[src/rtl/fetch_byte_queue_pkg.sv]
// Shared constants for the fetch prefetch byte queue.
// No logic here; sizes of the instruction window and memory word.
package fetch_byte_queue_pkg;

    localparam int          MAX_INSTR_BYTES  = 5;
    localparam int          WORD_BYTES       = 4;
    localparam logic [31:0] RESET_PC_DEFAULT = 32'h0000_0000;

endpackage

[src/rtl/fetch_byte_ring.sv]
// Byte ring: DEPTH x 8 storage, 0-4 byte push, 0-5 byte pop, 5-byte head window.
// Push/pop take effect on the next edge; window is combinational from registered state.
module fetch_byte_ring
    import fetch_byte_queue_pkg::*;
#(
    parameter  int DEPTH = 16,
    localparam int AW    = $clog2(DEPTH),
    localparam int CW    = AW + 1
) (
    input  logic          clk,
    input  logic          rst,
    input  logic          i_flush,
    input  logic [2:0]    i_push_cnt,
    input  logic [31:0]   i_push_dat,
    input  logic [2:0]    i_pop_cnt,
    output logic [CW-1:0] o_count,
    output logic [39:0]   o_window
);

    logic [7:0]    r_mem [DEPTH];
    logic [AW-1:0] r_head;
    logic [AW-1:0] r_tail;
    logic [CW-1:0] r_count;

    // Callers guarantee pop <= count and push <= free, so count never wraps.
    always_ff @(posedge clk) begin
        if (rst || i_flush) begin
            r_head  <= '0;
            r_tail  <= '0;
            r_count <= '0;
        end else begin
            r_head  <= r_head + AW'(i_pop_cnt);
            r_tail  <= r_tail + AW'(i_push_cnt);
            r_count <= r_count - CW'(i_pop_cnt) + CW'(i_push_cnt);
        end
    end

    always_ff @(posedge clk) begin
        for (int i = 0; i < WORD_BYTES; i++) begin
            if (!rst && !i_flush && (3'(i) < i_push_cnt)) begin
                r_mem[r_tail + AW'(i)] <= i_push_dat[8*i +: 8];
            end
        end
    end

    // Head byte lands in the top lane; lanes past the fill level read as zero.
    always_comb begin
        o_window = '0;
        for (int i = 0; i < MAX_INSTR_BYTES; i++) begin
            if (CW'(i) < r_count) begin
                o_window[8*(MAX_INSTR_BYTES-1-i) +: 8] = r_mem[r_head + AW'(i)];
            end
        end
    end

    assign o_count = r_count;

endmodule

[src/rtl/fetch_byte_queue.sv]
// Prefetch queue: one-outstanding word fetch into a byte ring, 5-byte window at fetch PC.
// Window is registered-state only; requests stall on halt, outstanding read or < 4 free bytes.
module fetch_byte_queue
    import fetch_byte_queue_pkg::*;
#(
    parameter int          DEPTH    = 16,
    parameter logic [31:0] RESET_PC = RESET_PC_DEFAULT
) (
    input  logic        clk,
    input  logic        rst,
    output logic        imem_req_valid,
    output logic [31:0] imem_req_addr,
    input  logic        imem_req_ready,
    input  logic        imem_resp_valid,
    input  logic [31:0] imem_resp_data,
    input  logic        redirect,
    input  logic [31:0] redirect_pc,
    input  logic        halt,
    input  logic        consume,
    input  logic [2:0]  consume_len,
    output logic        window_valid,
    output logic [39:0] window,
    output logic [31:0] window_pc,
    output logic [4:0]  byte_count,
    output logic        err_consume
);

    localparam int AW = $clog2(DEPTH);
    localparam int CW = AW + 1;

    logic          r_outstanding;
    logic          r_drop;
    logic          r_err;
    logic [1:0]    r_skip;
    logic [31:0]   r_window_pc;
    logic [31:0]   r_req_pc;

    logic [CW-1:0] w_count;
    logic [39:0]   w_window;
    logic          w_free_ok;
    logic          w_accept;
    logic          w_resp;
    logic          w_len_ok;
    logic          w_pop_ok;
    logic          w_push_en;
    logic [2:0]    w_push_cnt;
    logic [31:0]   w_push_dat;
    logic [2:0]    w_pop_cnt;

    assign w_free_ok      = (w_count <= CW'(DEPTH - WORD_BYTES));
    assign imem_req_valid = !rst && !halt && !r_outstanding && w_free_ok;
    assign imem_req_addr  = r_req_pc;
    assign w_accept       = imem_req_valid && imem_req_ready;
    assign w_resp         = imem_resp_valid && r_outstanding;

    assign window_valid   = (w_count >= CW'(MAX_INSTR_BYTES));
    assign w_len_ok       = (consume_len != 3'd0) && (consume_len <= 3'(MAX_INSTR_BYTES));
    assign w_pop_ok       = consume && !redirect && window_valid && w_len_ok;
    assign w_pop_cnt      = w_pop_ok ? consume_len : 3'd0;

    // Leading bytes below an unaligned redirect target are shifted out of the first word.
    assign w_push_en      = w_resp && !r_drop && !redirect;
    assign w_push_cnt     = w_push_en ? (3'd4 - {1'b0, r_skip}) : 3'd0;
    assign w_push_dat     = imem_resp_data >> {r_skip, 3'b000};

    always_ff @(posedge clk) begin
        if (rst) begin
            r_outstanding <= 1'b0;
            r_drop        <= 1'b0;
            r_err         <= 1'b0;
            r_skip        <= RESET_PC[1:0];
            r_window_pc   <= RESET_PC;
            r_req_pc      <= {RESET_PC[31:2], 2'b00};
        end else if (redirect) begin
            r_window_pc   <= redirect_pc;
            r_req_pc      <= {redirect_pc[31:2], 2'b00};
            r_skip        <= redirect_pc[1:0];
            // Any read still in flight (or issued this cycle) targets the old path.
            r_outstanding <= w_accept || (r_outstanding && !w_resp);
            r_drop        <= w_accept || (r_outstanding && !w_resp);
        end else begin
            if (w_accept) begin
                r_outstanding <= 1'b1;
                r_req_pc      <= r_req_pc + 32'd4;
            end else if (w_resp) begin
                r_outstanding <= 1'b0;
                if (r_drop) begin
                    r_drop <= 1'b0;
                end else begin
                    r_skip <= 2'b00;
                end
            end
            if (w_pop_ok) begin
                r_window_pc <= r_window_pc + 32'(consume_len);
            end
            if (consume && !w_pop_ok) begin
                r_err <= 1'b1;
            end
        end
    end

    fetch_byte_ring #(
        .DEPTH (DEPTH)
    ) u_ring (
        .clk        (clk),
        .rst        (rst),
        .i_flush    (redirect),
        .i_push_cnt (w_push_cnt),
        .i_push_dat (w_push_dat),
        .i_pop_cnt  (w_pop_cnt),
        .o_count    (w_count),
        .o_window   (w_window)
    );

    assign window      = w_window;
    assign window_pc   = r_window_pc;
    assign byte_count  = window_valid ? 5'd5 : 5'(w_count);
    assign err_consume = r_err;

endmodule

[config.mk]
export PLATFORM = asap7
export DESIGN_NAME = fetch_byte_queue
export DESIGN_NICKNAME = d
export VERILOG_FILES = /design/src/rtl/fetch_byte_queue_pkg.sv /design/src/rtl/fetch_byte_ring.sv /design/src/rtl/fetch_byte_queue.sv
export SDC_FILE = /design/constraint.sdc
export NUM_CORES = 1
export LEC_CHECK = 0
export BUFFER_PORTS_ARGS = -buffer_cell BUFx4_ASAP7_75t_R
export CAP_MARGIN = 20
export CORE_MARGIN = 1.5
export CORE_UTILIZATION = 30
export CORNER = BC
export DETAILED_ROUTE_END_ITERATION = 8
export SYNTH_ARGS = -nofsm -noshare
export SYNTH_HDL_FRONTEND = slang
export SYNTH_SLANG_ARGS = --single-unit
export TNS_END_PERCENT = 10
[constraint.sdc]
# times in ps, capacitances in fF
create_clock -name clk -period 490 [get_ports clk]
set_clock_uncertainty 10 [all_clocks]
set_input_delay 122.5 -clock clk [delete_from_list [all_inputs] [get_ports clk]]
set_output_delay 122.5 -clock clk [all_outputs]
set_load 1 [all_outputs]
==> results.txt, run 1 <==
----------------------------------------------------
[Run status]
  Status ... completed

[Yosys]
  Top FF cell, synth ... DFFHQNx1
  Sequential element share of the synthesized area ... 20.62%
  Cell count after synthesis ... 2587
  Number of warnings reported in the yosys synthesis log ... 1
  Number of flip-flops and latches in the synthesized netlist ... 208
  Number of library cell types mapped by synthesis ... 41
  Ys async rst share ... 0%
  Post-synth design cell area ... 294.1 µm²
  Avg Cell Area, Syn ... 0.1137 µm²

[Drt]
  Iter 0 DRT Violations ... 809
  Vias after detailed routing ... 26981
  M3 routed WL ... 4.669 mm
  First-pass iteration count of the detailed router ... 6
  Post-detailed-route DRC marker count ... 0
  Total wirelength of the detailed-routed design ... 10.74 mm
  Number of vias per cell ... 9.375
  Total routed wire length on the M2 layer ... 4.066 mm
  Routed length per placed instance ... 3.732 µm
  M4 wirelength from detailed routing ... 1.593 mm
  Post-route ant nets ... 0

[Critical path]
  Capture point of the worst reg-to-reg path ... u_ring.r_mem[1][0]$_DFFE_PP_
  Slowest cell on the critical path ... AO21x1
  Cell-by-cell listing of the critical path ... BUFx3 > NOR2x1 > AO21x1 > OA211x2 > AO21x1 > OA211x2 > BUFx4
  Worst Path Required ... 358 ps
  Delay of the slowest critical-path stage ... 58 ps
  Critical R2R Launch ... r_skip[1]$_SDFFE_PP0P_
  Register-to-Register Path Depth ... 6
  Worst path arrival time ... 349 ps
  Critical path fanouts, max ... 19
  Kind of critical path ... flip-flop to primary output
  Nature of the critical path startpoint ... flip-flop
  R2R setup slack ... 116 ps
  Critical Path Sink Type ... primary output

[Hold path]
  End of the worst hold path ... u_ring.r_mem[1][3]$_DFFE_PP_
  Hold crit path type ... flip-flop to flip-flop
  Worst hold path startpoint ... u_ring.r_mem[1][3]$_DFFE_PP_
  Cell depth of the worst min-delay path ... 1

[Layout]
  Area of all placed cells without fillers ... 312.4 µm²
  Number of inserted diodes ... 0
  Nets ... 2666
  Fraction of final layout cells sized beyond drive strength 1 ... 39.54%
  Post-route non-filler standard cell count ... 2878
  Signed area change from the synthesized netlist to the final layout ... 6.202%

[Timing]
  Maximum achievable frequency ... 2078 MHz
  Final setup viols ... 0
  Setup WS post-layout ... 8.798 ps
  Unrepaired setup endpoints after global routing ... false
  Setup Total Neg Slack ... 0 ps
  Shortest period the worst path allows ... 481.2 ps
  Max-slew headroom at the worst pin ... 46.99%
  Tightest Pin Transition ... 169.6 ps
  Total count of max-transition violations in the final report ... 0
  Final hold violation count ... 0
  Share of the clock period used by the worst path after layout ... 98.20%

[Clock network]
  Number of buffers added by the clock tree synthesis step ... 14
  Clock tree from TritonCTS ... done
  Clock tree sinks ... 208
  Number of buffers on the longest clock path ... 3
  Clock latency on the worst-skew pair ... 65 ps
  Buffer cell driving the clock tree root ... BUFx8
  Deepest level of the CTS H-tree ... 1
  Clock transition time at the flip-flop clock pins of the worst setup and hold paths ... 16 ps

[Global route]
  Vias in the first global route ... 22046
  Total grt overflow ... 0
  Maximum number of pins on one net before global-route repair ... 87
  All-Layer GR Usage ... 10.26%
  Wire length of the first global-routing pass ... 14.77 mm

[Placement]
  Placed instance count ... 2853
  Area after DPL ... 306.6 µm²
  Count of port buffers added during placement ... 181
  HPWL reported at the end of detailed placement ... 8.052 mm
  Global placer's final weighted congestion ... 0.6608
  Post-place setup slack ... 43.11 ps

[Floorplan]
  Area of the placeable core ... 970.8 µm²
  Die Ht ... 34.31 µm
  Number of top-level design ports ... 186
  Die X-Extent ... 34.31 µm
  Initial Utilization ... 30.30%
  Total die area ... 0.001177 mm²
  Standard-cell row count ... 115

[Power and ir drop]
  Pwr/cell area ... 6226 mW/mm²
  P_leak ... 214.6 nW
  Worst ir drop on vdd ... 2.755 mV

[Flow run]
  Number of violations of the max-capacitance limit ... 0

----------------------------------------------------
==> through the flow <==
step                total power, W  utilization (%)  hold slack, ps
CTS                       0.001932            32.16           32.31
finish                    0.001945            32.18           33.48
global placement          0.001408            31.58           31.78
floorplan                 0.001248                -           24.26
detailed placement        0.001409            31.58           32.09
global route              0.001979            32.18           33.95
==> logic make-up after synthesis <==
group,synth area share [%]
AOI/OAI and AO/OA,41.12
xor gates and xnor gates,2.454
adders and majority gates,0.7832
buffers and inverters,9.523
DFF,20.62
other,0.01487
and+or+nand+nor,25.48
==> per-layer routing <==
metal	global-route usage (%)	vias to the layer above	part of all wire, %
M1	-	9440	-
M2	25.16	14624	38
M7	0	-	0
M4	3.996	315	15
M3	18.74	2578	43
M5	2.393	22	3.7
M6	0	2	0.084
==> worst max-delay path, delay by kind of cell, from the launching register on <==
family | cells | cell delay, ps
flip-flops | 1 | 56
AND/OR/NAND/NOR | 1 | 28
buffers and inverters | 2 | 50
AO/OA/AOI/OAI | 4 | 146
==> report_power, final <==
part | leakage [nW] | internal (W) | switching [W]
Combinational | 177 | 0.000312 | 0.000288
Sequential | 32.0 | 0.000711 | 0.0000879
Clock | 5.19 | 0.000277 | 0.000268
==> state kept, by name, indices dropped and copies added, names as in the netlist <==
name	cells
err_consume	1
imem_req_addr	30
r_drop	1
r_outstanding	1
r_skip	2
u_ring.o_count	5
u_ring.r_head	4
u_ring.r_mem	128
u_ring.r_tail	4
window_pc	32
==> worst max-delay path by stage <==
stage                                      from                      endpoint  slack [ps]  depth (start not counted)
floorplan                              redirect  u_ring.o_count[3]$_SDFF_PP0_          62                         11
global placement                       redirect  u_ring.o_count[3]$_SDFF_PP0_          45                         11
detailed placement                     redirect  u_ring.o_count[3]$_SDFF_PP0_          43                         11
CTS                 u_ring.r_head[0]$_SDFF_PP0_                    window[25]         0.8                          8
global route        u_ring.r_head[1]$_SDFF_PP0_                    window[26]           1                          7
finish              u_ring.r_head[1]$_SDFF_PP0_                    window[26]           9                          7
==> cells in the mapped netlist (12+ instances only) <==
| cell | count | share of area, % |
|---|---|---|
| OAI21x1 | 32 | 1.3 |
| DFFHQNx1 | 208 | 21 |
| AO21x1 | 197 | 5.9 |
| BUFx3 | 13 | 0.39 |
| AOI211x1 | 47 | 2.8 |
| AOI21x1 | 51 | 2.0 |
| OR4x1 | 58 | 2.0 |
| AND3x1 | 53 | 1.6 |
| INVx1 | 211 | 3.1 |
| OA222x2 | 21 | 1.2 |
| AO221x1 | 32 | 1.6 |
| AND4x1 | 29 | 1.0 |
| OAI22x1 | 12 | 0.59 |
| OR2x2 | 52 | 1.5 |
| NAND2x1 | 278 | 8.3 |
| OR5x1 | 13 | 0.52 |
| AO22x1 | 49 | 2.2 |
| BUFx2 | 228 | 5.7 |
| AO211x2 | 16 | 1.3 |
| NOR2x1 | 71 | 2.1 |
| OA21x2 | 191 | 6.6 |
| OA211x2 | 270 | 11 |
| XNOR2x2 | 43 | 2.3 |
| AO32x1 | 66 | 2.6 |
| AND2x2 | 141 | 4.2 |
| OA22x2 | 17 | 0.84 |
| AOI22x1 | 21 | 1.0 |
| OR3x1 | 122 | 3.6 |
==> what timing repair did <==
| action | CTS | global route |
|---|---|---|
| gates cloned | 0 | 0 |
| setup endpoints to repair | 17 | 19 |
| gates resized for setup | 1 | 1 |
| setup buffers | 0 | 1 |
| hold buffers | 0 | 0 |
==> cells in the final DEF, fill, tap and decap left out, types with 29 or more instances in the layout <==
| cell type | count |
|---|---|
| OR4x1 | 58 |
| INVx1 | 209 |
| OR3x1 | 122 |
| AND2x2 | 141 |
| BUFx4 | 181 |
| AND3x1 | 53 |
| OR2x2 | 52 |
| AO22x1 | 49 |
| OAI21x1 | 32 |
| BUFx3 | 34 |
| NAND2x1 | 278 |
| AOI211x1 | 47 |
| OA211x2 | 270 |
| OA21x2 | 191 |
| AO32x1 | 66 |
| AO21x1 | 197 |
| AOI21x1 | 51 |
| AND4x1 | 29 |
| NOR2x1 | 71 |
| DFFHQNx1 | 206 |
| AO221x1 | 32 |
| XNOR2x2 | 43 |
==> area by class of cell <==
cell class	instances	area [µm²]
Timing Repair Buffer	224	22.76
Tie cell	4	0.1750
Tap cell	288	8.398
Inverter	211	9.287
Multi-Input combinational cell	1919	205.4
Sequential cell	208	60.71
Clock inverter	6	0.8894
Clock buffer	18	4.724
Fill cell	4700	658.4
(Power assumes the default switching activity.)
==> run 2: changes to the inputs <==
CORE_UTILIZATION = 40   (was 30)
==> results.txt, run 2 (same netlist as run 1, synthesis figures left out) <==
----------------------------------------------------
[Drt]
  First-pass iteration count of the detailed router ... 5
  Vias after detailed routing ... 26937
  Post-route ant nets ... 0
  Post-detailed-route DRC marker count ... 0
  Number of vias per cell ... 9.488
  Routed length per placed instance ... 3.626 µm
  Iter 0 DRT Violations ... 837
  Total wirelength of the detailed-routed design ... 10.29 mm

[Clock network]
  Clock tree from TritonCTS ... done
  Clock transition time at the flip-flop clock pins of the worst setup and hold paths ... 15 ps
  Number of buffers added by the clock tree synthesis step ... 13
  Number of buffers on the longest clock path ... 3
  Clock tree sinks ... 208
  Buffer cell driving the clock tree root ... BUFx8
  Number of buffers inserted by hold repair at cts ... 0
  Clock latency on the worst-skew pair ... 65 ps
  Deepest level of the CTS H-tree ... 1

[Critical path]
  Critical Path Sink Type ... primary output
  Kind of critical path ... flip-flop to primary output
  Cell-by-cell listing of the critical path ... BUFx10 > OA211x2 > AO21x1 > OR2x2 > OA211x2 > OA21x2 > BUFx4
  Worst Path Required ... 358 ps
  Critical path fanouts, max ... 105
  Delay of the slowest critical-path stage ... 70 ps
  Most used cell along the critical path ... OA211x2
  Slowest cell on the critical path ... OA211x2
  Worst path arrival time ... 379 ps
  Nature of the critical path startpoint ... flip-flop

[Timing]
  Maximum achievable frequency ... 1954 MHz
  Tightest Pin Transition ... 199.5 ps
  Unrepaired setup endpoints after global routing ... false
  Final hold violation count ... 0
  Setup Total Neg Slack ... -108.5 ps
  Max-slew headroom at the worst pin ... 37.66%
  Setup WS post-layout ... -21.82 ps
  Worst hold margin ... 29.25 ps
  Total count of max-transition violations in the final report ... 0
  Share of the clock period used by the worst path after layout ... 104.5%
  Shortest period the worst path allows ... 511.8 ps
  Final setup viols ... 10

[Floorplan]
  Total die area ... 907.0 µm²
  Number of top-level design ports ... 186
  Initial Utilization ... 40.67%
  Area of the placeable core ... 723.2 µm²
  Standard-cell row count ... 99
  Die X-Extent ... 30.12 µm
  Die Ht ... 30.12 µm

[Placement]
  Placed instance count ... 2813
  Count of port buffers added during placement ... 181
  HPWL reported at the end of detailed placement ... 7.886 mm
  Post-place setup slack ... 36.11 ps
  Global placer's final weighted congestion ... 0.6555

[Global route]
  Total grt overflow ... 0
  Maximum number of pins on one net before global-route repair ... 106
  All-Layer GR Usage ... 12.89%
  Vias in the first global route ... 22674
  Wire length of the first global-routing pass ... 14.39 mm

[Power and ir drop]
  Logic pwr share ... 30.0%
  Pwr/cell area ... 6272 mW/mm²
  Share of total power in the clock network ... 29.2%
  P_leak ... 216.2 nW
  Net switching power ... 0.0006152 W
  Power share of the sequential group ... 40.8%
  Worst ir drop on vdd ... 2.811 mV
  Total internal power ... 0.001341 W
  Switching share of power ... 31.45%

[Layout]
  Largest register FFs ... 128
  Layout filler cell count ... 3745
  Register with the most flip-flops ... u_ring.r_mem
  Most frequent cells in the layout ... NAND2x1 (278), OA211x2 (270), INVx1 (209), DFFHQNx1 (205), AO21x1 (197)
  Leading cell type in the layout, fill and taps excluded ... NAND2x1
  Nets ... 2668
  Final cell utilization of the core ... 43.13%
  Fraction of final layout cells sized beyond drive strength 1 ... 39.60%
  Number of inserted diodes ... 0
  Post-route non-filler standard cell count ... 2839
  Signed area change from the synthesized netlist to the final layout ... 6.043%

[Hold path]
  Hold crit path type ... flip-flop to flip-flop

[Run status]
  Status ... finished with violations
  Failing checks ... setup timing

[Flow run]
  Number of violations of the max-capacitance limit ... 0

----------------------------------------------------
run 2: cell count changes in the layout (fill, tap and decap cells not counted), moves of 2 or more:
cell and change:
BUFx6f +4, BUFx4f -3, BUFx24 +2, BUFx12 +3, BUFx3 -3, BUFx16f -2
INVx3 -2
run 2: stage by stage:
stage / total power [W] / cell area (µm²)
CTS: 0.001948 / 311.4
detailed placement: 0.001397 / 305.7
floorplan: 0.001248 / 294.3
global placement: 0.001393 / 305.7
global route: 0.001995 / 311.9
finish: 0.001956 / 311.9
run 2: metal layers:
layer	vias to the layer above	routed length (µm)	track usage, %
M1	9442	-	-
M2	14586	3768	30.41
M3	2597	4560	24.23
M4	302	1649	6.142
M5	8	305	2.358
M6	2	9	0
M7	-	0	0
run 2: final timing paths:
| path | cells after the start | slack (ps) | to | startpoint |
|---|---|---|---|---|
| min | 1 | 29 | u_ring.r_mem[1][3]$_DFFE_PP_ | u_ring.r_mem[1][3]$_DFFE_PP_ |
| min reg2reg | 1 | 29 | u_ring.r_mem[1][3]$_DFFE_PP_ | u_ring.r_mem[1][3]$_DFFE_PP_ |
| max | 7 | -22 | window[32] | u_ring.r_head[0]$_SDFF_PP0_ |
| max reg2reg | 12 | 139 | window_pc[25]$_SDFFE_PP0P_ | window_pc[0]$_SDFFE_PP0P_ |
run 2: timing repair:
item / in CTS / in global routing
setup buffers: 0 / 4
pin swaps: 0 / 3
gates resized for setup: 1 / 3
setup endpoints to repair: 1 / 23
run 2: area by class of cell:
cell class	count	area, µm²	share of cell area (%)
tie	4	0.1750	0.05610
multi-input combinational	1919	205.4	65.86
tap	248	7.232	2.319
clock inverter	3	0.3208	0.1028
sequential	208	60.73	19.47
clock buffer	19	5.380	1.725
timing repair buffer	227	23.39	7.498
inverter	211	9.258	2.968
run 2: power by group through the flow:
stage               combinational [W]  sequential [W]  clock, W
floorplan                    0.000461        0.000787         0
global placement             0.000575        0.000818         0
detailed placement           0.000579        0.000818         0
CTS                          0.000580        0.000798  0.000570
global route                 0.000606        0.000802  0.000588
finish                       0.000586        0.000798  0.000572
run 2: critical path: cells and delay by family (launching register included):
family                 cells  cell delay (ps)
and+or+nand+nor            1               18
buffers and inverters      2               46
AOI/OAI and AO/OA          4              135
DFF                        1               57
==> run 3: changes to the inputs <==
clock period = 560 ps   (was 490 ps; I/O delays follow)
==> results.txt, run 3 (same netlist as run 1, synthesis figures left out) <==
----------------------------------------------------
[Critical path]
  Slowest cell on the critical path ... DFFHQNx3
  Delay of the slowest critical-path stage ... 74 ps
  Nature of the critical path startpoint ... flip-flop
  Worst Path Required ... 410 ps
  Critical path fanouts, max ... 80
  Most used cell along the critical path ... OA211x2
  Kind of critical path ... flip-flop to primary output
  Cell-by-cell listing of the critical path ... INVx2 > BUFx24 > OA211x2 > AO21x1 > NAND2x1 > OA211x2 > OA21x2 > BUFx4
  Worst path arrival time ... 409 ps
  Critical Path Sink Type ... primary output

[Placement]
  Count of port buffers added during placement ... 181
  HPWL reported at the end of detailed placement ... 8.062 mm
  Global placer's final weighted congestion ... 0.6627

[Clock network]
  Clock tree from TritonCTS ... done
  Number of buffers added by the clock tree synthesis step ... 14
  Deepest level of the CTS H-tree ... 1
  CTS-repair resized insts ... 0
  Clock latency on the worst-skew pair ... 65 ps
  Clock transition time at the flip-flop clock pins of the worst setup and hold paths ... 15 ps
  Number of buffers on the longest clock path ... 3
  # Post-CTS Setup Buffers ... 0
  Clock tree sinks ... 208
  Number of buffers inserted by hold repair at cts ... 0
  Buffer cell driving the clock tree root ... BUFx8

[Run status]
  Status ... completed

[Layout]
  Signed area change from the synthesized netlist to the final layout ... 5.666%
  Most frequent cells in the layout ... NAND2x1 (278), OA211x2 (270), INVx1 (209), DFFHQNx1 (206), AO21x1 (197)
  Area occupied by registers ... 60.71 µm²
  Fraction of final layout cells sized beyond drive strength 1 ... 39.30%
  Total area of multi-input combinational cells ... 205.4 µm²
  Layout filler cell count ... 3672
  Final cell utilization of the core ... 42.98%
  Register with the most flip-flops ... u_ring.r_mem
  Leading cell type in the layout, fill and taps excluded ... NAND2x1
  Nets ... 2656
  Largest register FFs ... 128
  Number of inserted diodes ... 0

[Floorplan]
  Die X-Extent ... 30.12 µm
  Standard-cell row count ... 99
  Initial Utilization ... 40.67%
  Die Ht ... 30.12 µm
  Total die area ... 907.0 µm²
  Number of top-level design ports ... 186
  Area of the placeable core ... 723.2 µm²

[Timing]
  Unrepaired setup endpoints after global routing ... false
  Max-slew headroom at the worst pin ... 45.80%
  Shortest period the worst path allows ... 558.8 ps
  Total count of max-transition violations in the final report ... 0
  Final hold violation count ... 0
  Tightest Pin Transition ... 173.4 ps
  Maximum achievable frequency ... 1789 MHz
  Setup Total Neg Slack ... 0 ps
  Final setup viols ... 0
  Share of the clock period used by the worst path after layout ... 99.79%

[Power and ir drop]
  P_leak ... 214.0 nW
  Pwr/cell area ... 5544 mW/mm²
  Worst ir drop on vdd ... 2.631 mV

[Global route]
  Total grt overflow ... 0
  All-Layer GR Usage ... 13.37%
  Vias in the first global route ... 22977
  Wire length of the first global-routing pass ... 14.80 mm
  Maximum number of pins on one net before global-route repair ... 81

[Drt]
  Post-detailed-route DRC marker count ... 0
  Vias after detailed routing ... 27228
  Total wirelength of the detailed-routed design ... 10.65 mm
  Iter 0 DRT Violations ... 842
  Number of vias per cell ... 9.628
  Post-route ant nets ... 0
  Routed length per placed instance ... 3.765 µm
  First-pass iteration count of the detailed router ... 5

[Hold path]
  Hold crit path type ... flip-flop to flip-flop

[Flow run]
  Number of violations of the max-capacitance limit ... 0

----------------------------------------------------
## run 3: cell types whose count changed in the layout (fill, tap and decap cells not counted), moves of 2 or more
cell | before | now
BUFx12 | 3 | 1
BUFx16f | 10 | 12
BUFx3 | 31 | 27
BUFx4f | 0 | 3
BUFx6f | 13 | 5
## run 3: per-layer routing
metal / track usage (%) / part of all wire (%) / vias to the layer above / wire length (µm)
M2: 31.46 / 36 / 14610 / 3805
M4: 6.393 / 17 / 389 / 1771
M7: 0.2713 / 0.25 / - / 27
M3: 24.61 / 44 / 2777 / 4633
M6: 0.1012 / 0.26 / 9 / 28
M5: 2.942 / 3.6 / 24 / 380
M1: - / - / 9419 / -
## run 3: path summary, 6_finish.rpt
check / startpoint / endpoint / slack (ps) / cells after the start
max: u_ring.r_head[0]$_SDFF_PP0_ / window[28] / 1 / 8
min: u_ring.r_mem[1][3]$_DFFE_PP_ / u_ring.r_mem[1][3]$_DFFE_PP_ / 27 / 1
max reg2reg: u_ring.o_count[1]$_SDFF_PP0_ / u_ring.o_count[3]$_SDFF_PP0_ / 175 / 10
min reg2reg: u_ring.r_mem[1][3]$_DFFE_PP_ / u_ring.r_mem[1][3]$_DFFE_PP_ / 27 / 1
## run 3: cell type report
type	count	share of cell area, %
Inverter	211	2.979
Multi-Input combinational cell	1919	66.10
Tie cell	4	0.05630
Sequential cell	208	19.53
Tap cell	248	2.327
Timing Repair Buffer	214	7.079
Clock buffer	22	1.783
Clock inverter	2	0.1454
## run 3: report_power, final
part / total, W / internal (W) / switching [W] / leakage, nW
Sequential: 0.000702 / 0.000623 / 0.0000791 / 32.0
Combinational: 0.000517 / 0.000272 / 0.000245 / 176
Clock: 0.000503 / 0.000276 / 0.000227 / 5.66
## run 3: stage by stage
step | hold WS (ps) | cell area (µm²) | power (W) | std cells | setup WS (ps)
4_1_cts | 27.23 | 310.8 | 0.001712 | 2828 | 28.33
6_report | 27.42 | 310.8 | 0.001723 | 2828 | 1.165
3_3_place_gp | 25.98 | 304.8 | 0.001225 | 2804 | 91.04
5_1_grt | 28.28 | 310.8 | 0.001754 | 2828 | 5.517
3_5_place_dp | 26.99 | 304.8 | 0.001227 | 2804 | 88.44
2_1_floorplan | 24.26 | 294.3 | 0.001092 | 2590 | 114.4
## run 3: critical path, delay by kind of cell, from the launching register on
| family | cells | cell delay [ps] |
|---|---|---|
| AO/OA/AOI/OAI | 4 | 120 |
| buffers and inverters | 3 | 91 |
| flip-flops | 1 | 74 |
| AND/OR/NAND/NOR | 1 | 9 |
